### src/rtl/counter_b4_seq.sv
// Command sequencer for counter_b4: turns LOAD/RUN commands into enable/mode/D pin
// activity and reports each finished command with done, a wrap count and the final Q.
module counter_b4_seq #(
    parameter int LEN_W    = 8,
    parameter int WRAP_W   = 8,
    parameter int LOAD_TMO = 4
) (
    input  logic              sq_clk,
    input  logic              sq_reset,
    input  logic              cmd_valid,
    output logic              cmd_ready,
    input  logic [1:0]        cmd_mode,
    input  logic [3:0]        cmd_data,
    input  logic [LEN_W-1:0]  cmd_len,
    output logic              cnt_enable,
    output logic              cnt_reset,
    output logic [1:0]        cnt_mode,
    output logic [3:0]        cnt_D,
    input  logic              cnt_load,
    input  logic              cnt_rco,
    input  logic [3:0]        cnt_Q,
    output logic              done,
    output logic [WRAP_W-1:0] wraps,
    output logic [3:0]        q_final,
    output logic              timeout_err
);

    localparam int TMO_W = $clog2(LOAD_TMO + 1);

    typedef enum logic [2:0] {
        S_INIT  = 3'd0,
        S_IDLE  = 3'd1,
        S_LOAD  = 3'd2,
        S_LWAIT = 3'd3,
        S_RUN   = 3'd4,
        S_DRAIN = 3'd5
    } state_t;

    state_t state_reg, state_next;

    logic [LEN_W-1:0]  run_cnt_reg, run_cnt_next;
    logic [WRAP_W-1:0] wrap_cnt_reg, wrap_cnt_next, wrap_inc;
    logic [TMO_W-1:0]  tmo_cnt_reg, tmo_cnt_next;

    logic              cnt_enable_next, cnt_reset_next, cmd_ready_next;
    logic [1:0]        cnt_mode_next;
    logic [3:0]        cnt_D_next;
    logic              done_next, timeout_err_next;
    logic [WRAP_W-1:0] wraps_next;
    logic [3:0]        q_final_next;

    logic accept, is_load, tmo_expired, counting;

    assign accept      = (state_reg == S_IDLE) && cmd_valid && cmd_ready;
    assign is_load     = (cmd_mode == 2'b11);
    assign tmo_expired = (tmo_cnt_reg == TMO_W'(LOAD_TMO - 1));
    assign counting    = (state_reg == S_RUN) || (state_reg == S_DRAIN);

    // Saturating wrap tally including the rco seen this cycle, so the value
    // copied on the DRAIN exit edge already contains the final pulse.
    always_comb begin
        wrap_inc = wrap_cnt_reg;
        if (counting && cnt_rco && (wrap_cnt_reg != {WRAP_W{1'b1}})) begin
            wrap_inc = wrap_cnt_reg + 1'b1;
        end
    end

    always_ff @(posedge sq_clk or negedge sq_reset) begin
        if (!sq_reset) begin
            state_reg <= S_INIT;
        end else begin
            state_reg <= state_next;
        end
    end

    always_comb begin
        state_next = state_reg;
        case (state_reg)
            S_INIT:  state_next = S_IDLE;
            S_IDLE: begin
                if (accept) begin
                    if (is_load) begin
                        state_next = S_LOAD;
                    end else if (cmd_len != '0) begin
                        state_next = S_RUN;
                    end else begin
                        // Zero-length run still passes through DRAIN for a 1-cycle done latency
                        state_next = S_DRAIN;
                    end
                end
            end
            S_LOAD:  state_next = S_LWAIT;
            S_LWAIT: begin
                if (cnt_load || tmo_expired) begin
                    state_next = S_IDLE;
                end
            end
            S_RUN: begin
                if (run_cnt_reg == LEN_W'(1)) begin
                    state_next = S_DRAIN;
                end
            end
            S_DRAIN: state_next = S_IDLE;
            default: state_next = S_INIT;
        endcase
    end

    always_comb begin
        cnt_enable_next  = (state_next == S_LOAD) || (state_next == S_RUN);
        cnt_reset_next   = (state_next == S_INIT);
        cmd_ready_next   = (state_next == S_IDLE);
        cnt_mode_next    = cnt_mode;
        cnt_D_next       = cnt_D;
        done_next        = 1'b0;
        timeout_err_next = timeout_err;
        wraps_next       = wraps;
        q_final_next     = q_final;
        run_cnt_next     = run_cnt_reg;
        wrap_cnt_next    = wrap_cnt_reg;
        tmo_cnt_next     = tmo_cnt_reg;

        if (accept) begin
            timeout_err_next = 1'b0;
            wrap_cnt_next    = '0;
            run_cnt_next     = cmd_len;
            if (is_load) begin
                cnt_mode_next = 2'b11;
                cnt_D_next    = cmd_data;
            end else begin
                cnt_mode_next = cmd_mode;
            end
        end

        case (state_reg)
            S_LOAD: tmo_cnt_next = '0;
            S_LWAIT: begin
                if (cnt_load) begin
                    done_next    = 1'b1;
                    q_final_next = cnt_Q;
                    wraps_next   = '0;
                end else if (tmo_expired) begin
                    done_next        = 1'b1;
                    timeout_err_next = 1'b1;
                end else begin
                    tmo_cnt_next = tmo_cnt_reg + 1'b1;
                end
            end
            S_RUN: begin
                run_cnt_next  = run_cnt_reg - 1'b1;
                wrap_cnt_next = wrap_inc;
            end
            S_DRAIN: begin
                wrap_cnt_next = wrap_inc;
                done_next     = 1'b1;
                q_final_next  = cnt_Q;
                wraps_next    = wrap_inc;
            end
            default: ;
        endcase
    end

    always_ff @(posedge sq_clk or negedge sq_reset) begin
        if (!sq_reset) begin
            cnt_enable   <= 1'b0;
            cnt_reset    <= 1'b1;
            cmd_ready    <= 1'b0;
            cnt_mode     <= 2'b00;
            cnt_D        <= 4'h0;
            done         <= 1'b0;
            timeout_err  <= 1'b0;
            wraps        <= '0;
            q_final      <= 4'h0;
            run_cnt_reg  <= '0;
            wrap_cnt_reg <= '0;
            tmo_cnt_reg  <= '0;
        end else begin
            cnt_enable   <= cnt_enable_next;
            cnt_reset    <= cnt_reset_next;
            cmd_ready    <= cmd_ready_next;
            cnt_mode     <= cnt_mode_next;
            cnt_D        <= cnt_D_next;
            done         <= done_next;
            timeout_err  <= timeout_err_next;
            wraps        <= wraps_next;
            q_final      <= q_final_next;
            run_cnt_reg  <= run_cnt_next;
            wrap_cnt_reg <= wrap_cnt_next;
            tmo_cnt_reg  <= tmo_cnt_next;
        end
    end

endmodule
### config.mk
export PLATFORM = asap7
export DESIGN_NAME = counter_b4_seq
export DESIGN_NICKNAME = d
export VERILOG_FILES = /design/src/rtl/counter_b4_seq.sv
export SDC_FILE = /design/constraint.sdc
export NUM_CORES = 1
export LEC_CHECK = 0
export BUFFER_PORTS_ARGS = -buffer_cell BUFx2_ASAP7_75t_R
export CAP_MARGIN = 25
export CELL_PAD_IN_SITES_DETAIL_PLACEMENT = 0
export CELL_PAD_IN_SITES_GLOBAL_PLACEMENT = 1
export CORE_UTILIZATION = 44
export CORNER = TC
export CTS_CLUSTER_SIZE = 10
export DETAILED_ROUTE_END_ITERATION = 8
export PLACE_DENSITY = 0.8
export SYNTH_ARGS = -nofsm -noshare
export SYNTH_HDL_FRONTEND = slang
export SYNTH_SLANG_ARGS = --single-unit
export TNS_END_PERCENT = 100
### constraint.sdc
# times in ps, capacitances in fF
create_clock -name sq_clk -period 290 [get_ports sq_clk]
set_input_delay 87 -clock sq_clk [delete_from_list [all_inputs] [get_ports sq_clk]]
set_output_delay 87 -clock sq_clk [all_outputs]
set_load 2 [all_outputs]
==> flow_summary.ini, run 1 <==
[flow_run]
number_of_max_cap_violations = 0

[sta]
finalHoldViolations = 0
grt_setup_unrepaired = no
final-setup-viol-count = 0
final.setup.tns_ps = 0
fin_crit_period_ps = 265
timing.slew.headroom_pct = 66.0
finalWorstSetupSlack_ps = 24.5
timing.final.max_slew_violations = 0
fin_crit_sh_pct = 91.5
achievable-frequency_mhz = 3770
worst_slew_pin_slew_ps = 109
clock_skew_ps = 6.16

[global_route]
grt_pass1_vias = 2633
grt_first_pass_wirelength_um = 1230
globalRouteTotalUtil_pct = 7.66
grt_start_max_net_pins = 25
grt_remaining_overflow = 0

[layout]
finalNonFillerCells = 423
final_layout_size_suffix_gt1_share_pct = 26.1
syn2layout_area_growth_pct = 21.3
finalNetCount = 379
fillCellCount = 468
diodes = 0
postLayoutCellArea_um2 = 44.2

[die]
core.rowCount = 33
height_of_the_die_um = 11.1
io_pins = 46
chipWidth_um = 11.1
placeableCoreArea_um2 = 80.8
start_util_pct = 45.1
die_area_um2 = 123

[detailed_routing]
drt_pre_antenna_iters = 3
dr.first_iter.drc_count = 113
wl_m3_um = 365
m4_length_um = 79
antenna_left = 0
finalWirelength_um = 743
vias_per_cell = 6.79
post-route-drc-count = 0
vias = 2873
wl_m2_um = 279
route.detailed.wl_per_inst_um = 1.76

[cts]
cts-buffers-inserted = 5
post_cts_resize_count = 0
worstSkewPairLatency_ps = 57
cts_tree = built
clockRootBuffer = BUFx2
clkSinkCount = 45
max-clock-path-buffers = 2
cts_post_setup_buffers_inserted = 0
clkSlewWorstSetupHoldPaths_ps = 44
cts_hold_repair.buffers = 0
cts_max_level = 2

[placement]
place_area_um2 = 43.5
numPortBuffers = 45
numPlacedInstances = 415
globalplace.congestion = 0.549
dp_hpwl_um = 547
dpl_worst_slack_ps = 23.2

[setup_path]
criticalPathCategory = register to register
rr_worst_depth = 4
launching_element_type_of_the_critical_path = register
critical_path_at_ps = 309
worst_ep_required_time_ps = 334
critPathMaxFanout = 9
critical_path.endpoint_type = register

[yosys]
synth.yosys.warnings = 1
synth-compound-area-share_pct = 22.6
cells_after_synthesis = 262
synth.cell_area_um2 = 36.4
post_synth_top_area_cell = DFFASRHQNx1
synth.distinct_cells = 30
synth_seq_cells = 45
post_synth_fa_ha_maj_area_fraction_pct = 0
post_synth_and_or_nand_nor_area_fraction_pct = 21.6
synth_comb_area_leader = compound AO/OA/AOI/OAI gates
post_synth_main_area_contributors = DFFASRHQNx1, INVx1, AO21x1
synth_area_per_cell_um2 = 0.139
synth_xor_area_share_pct = 0
seq_area_frac_synth_pct = 46.8
yosys.area.top_type_share_pct = 46.8

[outcome]
status = completed

[pwr]
power.static_leakage_nw = 29.5
vdd_drop_max_mv = 4.53
power_density_over_the_cells_nw_per_um2 = 16900

[worst_hold_path]
hold_path_class = primary input to asynchronous set/reset pin
-- placed cells by master, fill, tap and decap left out --
cell type     n
BUFx2        51
INVx1        47
DFFASRHQNx1  45
TIEHIx1      45
AO21x1       22
AND3x1       14
NAND2x1      13
OR4x1        11
AO32x1       11
AND4x1       10
OA211x2       8
OR3x1         8
AOI21x1       8
OAI21x1       8
BUFx3         8
AND2x2        7
NOR2x1        7
OR5x1         5
OA21x2        5
OR2x2         4
AND5x1        3
AO221x1       3
INVx2         2
AOI211x1      2
AO222x2       2
BUFx6f        2
OAI22x1       1
NOR3x1        1
OA31x2        1
AO31x2        1
BUFx8         1
INVx3         1
-- where the power goes --
part           leakage, nW  internal (W)   total, W  switching (W)
Sequential            7.15      0.000241   0.000290      0.0000487
Clock                0.725     0.0000340  0.0000941      0.0000601
Combinational         21.6      0.000163   0.000365       0.000202
-- layout make-up --
class | instances | area [um2] | share of cell area, %
Clock buffer | 7 | 0.612 | 1.39
Tap cell | 66 | 1.92 | 4.35
Inverter | 49 | 2.17 | 4.91
Clock inverter | 1 | 0.0729 | 0.165
Tie cell | 45 | 1.97 | 4.45
Sequential cell | 45 | 17.1 | 38.6
Timing Repair Buffer | 55 | 4.27 | 9.66
Multi-Input combinational cell | 155 | 16.1 | 36.5
-- stage by stage --
| stage | utilization, % | power (W) | hold WS (ps) |
|---|---|---|---|
| after global placement | 53.8 | 0.000658 | 57.2 |
| after global routing | 54.7 | 0.000781 | 35.7 |
| after detailed placement | 53.8 | 0.000662 | 57.5 |
| after floorplan | - | 0.000581 | 54.9 |
| after CTS | 54.7 | 0.000752 | 38.4 |
| final | 54.7 | 0.000749 | 36.5 |
-- kinds of logic after synthesis --
kind of cell,after synthesis
AND/OR/NAND/NOR,83
AO/OA/AOI/OAI,72
buffers and inverters,61
flip-flops,45
other,1
-- synth_stat cells --
master and number:
AND2x2 7, AND3x1 14, AND4x1 10, AND5x1 3, AO21x1 22, AO221x1 3, AO222x2 2, AO31x2 1
AO32x1 11, AOI211x1 2, AOI21x1 8, BUFx2 5, BUFx3 6, BUFx6f 1, DFFASRHQNx1 45, INVx1 47
INVx2 2, NAND2x1 13, NOR2x1 7, NOR3x1 1, OA211x2 8, OA21x2 5, OA31x2 1, OAI21x1 8
OAI22x1 1, OR2x2 4, OR3x1 8, OR4x1 11, OR5x1 5, TIEHIx1 1
-- critical path: stages (launching register included) --
cell and delay, ps:
DFFASRHQNx1 82, OR4x1 57, AND4x1 52, NAND2x1 29, AO32x1 31
-- routing by layer --
metal	vias up	part of all wire (%)	global-route usage, %
M7	-	0	0
M6	0	0	0
M5	0	2.6	2.01
M4	21	11	2.63
M3	181	49	15.3
M2	1597	38	17.4
M1	1074	-	-
-- worst paths after layout --
check / from / endpoint / slack, ps
worst max register to register: wrap_cnt_reg[5] / wraps[3] / 25
max in group asynchronous: sq_reset / cnt_mode[1] / 174
worst min-delay path: sq_reset / wraps[7] / 36
worst min register to register: timeout_err / timeout_err / 55
worst max-delay path: wrap_cnt_reg[5] / wraps[3] / 25
min in group sq_clk: cnt_load / timeout_err / 40
No activity file was read; power rests on OpenSTA's default activity.
==> run 2, diff against run 1 <==
- CELL_PAD_IN_SITES_DETAIL_PLACEMENT: 0 -> 1
- CORE_UTILIZATION: 44 -> 45
- PLACE_DENSITY: 0.8 -> 0.82
==> flow_summary.ini, run 2 (synthesis gave the netlist of run 1 again) <==
[setup_path]
launching_element_type_of_the_critical_path = register
timing.critical_path.cells = BUFx3 > AND5x1 > BUFx6f > AO32x1 > AO21x1
criticalPathCategory = register to register
critical_path.endpoint_type = register
timing.critical_path.slowest_cell_delay_ps = 70
critical_path_at_ps = 304
critPathMaxFanout = 21
crit_path_top_delay_cell = DFFASRHQNx1
worst_ep_required_time_ps = 330

[layout]
final_layout_size_suffix_gt1_share_pct = 26.7
postLayoutCellArea_um2 = 44.5
diodes = 0
final_common_cell = BUFx2
syn2layout_area_growth_pct = 22.1
most_frequent_cells_in_the_layout = BUFx2, INVx1, DFFASRHQNx1, TIEHIx1, AO21x1
finalNetCount = 383

[cts]
max-clock-path-buffers = 2
post_cts_resize_count = 0
clockRootBuffer = BUFx2
clkSlewWorstSetupHoldPaths_ps = 39
cts_tree = built
cts-buffers-inserted = 5
clkSinkCount = 45
worstSkewPairLatency_ps = 55
cts_hold_repair.buffers = 0
cts_max_level = 2
cts_post_setup_buffers_inserted = 0

[sta]
finalHoldViolations = 0
grt_setup_unrepaired = no
final.setup.tns_ps = 0
finalWorstSetupSlack_ps = 25.7
timing.slew.headroom_pct = 71.3
final.hold.worst_slack_ps = 35.3
worst_slew_pin_slew_ps = 91.9
final-setup-viol-count = 0
fin_crit_sh_pct = 91.1
timing.final.max_slew_violations = 0
fin_crit_period_ps = 264
clock_skew_ps = 6.20
achievable-frequency_mhz = 3780

[pwr]
vdd_drop_max_mv = 4.06
power.static_leakage_nw = 30.1
power_density_over_the_cells_nw_per_um2 = 16900

[global_route]
grt_first_pass_wirelength_um = 1270
grt_start_max_net_pins = 30
grt_remaining_overflow = 0
grt_pass1_vias = 2645
globalRouteTotalUtil_pct = 8.03

[placement]
dpl_worst_slack_ps = 20.1
dp_hpwl_um = 591
globalplace.congestion = 0.558
numPortBuffers = 45
place_area_um2 = 43.9

[die]
io_pins = 46
height_of_the_die_um = 11.0
die_area_um2 = 121
chipWidth_um = 11.0
core.rowCount = 33
start_util_pct = 45.6
placeableCoreArea_um2 = 79.9

[detailed_routing]
drt_pre_antenna_iters = 4
vias_per_cell = 6.57
finalWirelength_um = 772
antenna_left = 0
dr.first_iter.drc_count = 70
post-route-drc-count = 0
route.detailed.wl_per_inst_um = 1.81
vias = 2797

[worst_hold_path]
hold_path_class = primary input to asynchronous set/reset pin

[outcome]
status = completed

[flow_run]
number_of_max_cap_violations = 0
[run 2: stage by stage]
| step | power [W] | instances | utilization (%) |
|---|---|---|---|
| 2_1_floorplan | 0.000581 | 306 | - |
| 3_3_place_gp | 0.000662 | 419 | 54.9 |
| 3_5_place_dp | 0.000669 | 419 | 54.9 |
| 4_1_cts | 0.000754 | 426 | 55.7 |
| 5_1_grt | 0.000782 | 426 | 55.7 |
| 6_report | 0.000750 | 426 | 55.7 |
[run 2: cell type report]
type	instances	area (um2)
fill	601	35.4
sequential	45	17.1
multi-input combinational	155	16.1
timing repair buffer	59	4.62
inverter	49	2.17
tie	45	1.97
tap	66	1.92
clock buffer	7	0.612
[run 2: power by group]
part | internal [W] | switching (W) | total (W)
logic | 0.000167 | 0.000205 | 0.000371
clock network | 0.0000326 | 0.0000561 | 0.0000887
registers | 0.000241 | 0.0000486 | 0.000290
[run 2: worst paths after layout]
path	to	cells past startpoint	slack, ps	from
max	run_cnt_reg[1]	5	26	state_reg[1]
min	wraps[1]	1	35	sq_reset
max reg2reg	run_cnt_reg[1]	5	26	state_reg[1]
min reg2reg	timeout_err	1	56	timeout_err
max in group asynchronous	cmd_ready	2	183	sq_reset
min in group sq_clk	timeout_err	2	42	cnt_load
[run 2: metal layers]
| metal | part of all wire, % | routed length (um) | global-route usage [%] |
|---|---|---|---|
| M7 | 0 | 0 | 0 |
| M3 | 50 | 385 | 16.3 |
| M5 | 2.8 | 22 | 2.16 |
| M4 | 8.4 | 65 | 3.01 |
| M2 | 39 | 299 | 17.8 |
| M6 | 0 | 0 | 0 |
[run 2: critical path: cells and delay by family, from the launching register on]
family          cells  cell delay [ps]
compound gates      2               50
buf+inv             2               65
flops               1               70
simple gates        1               53
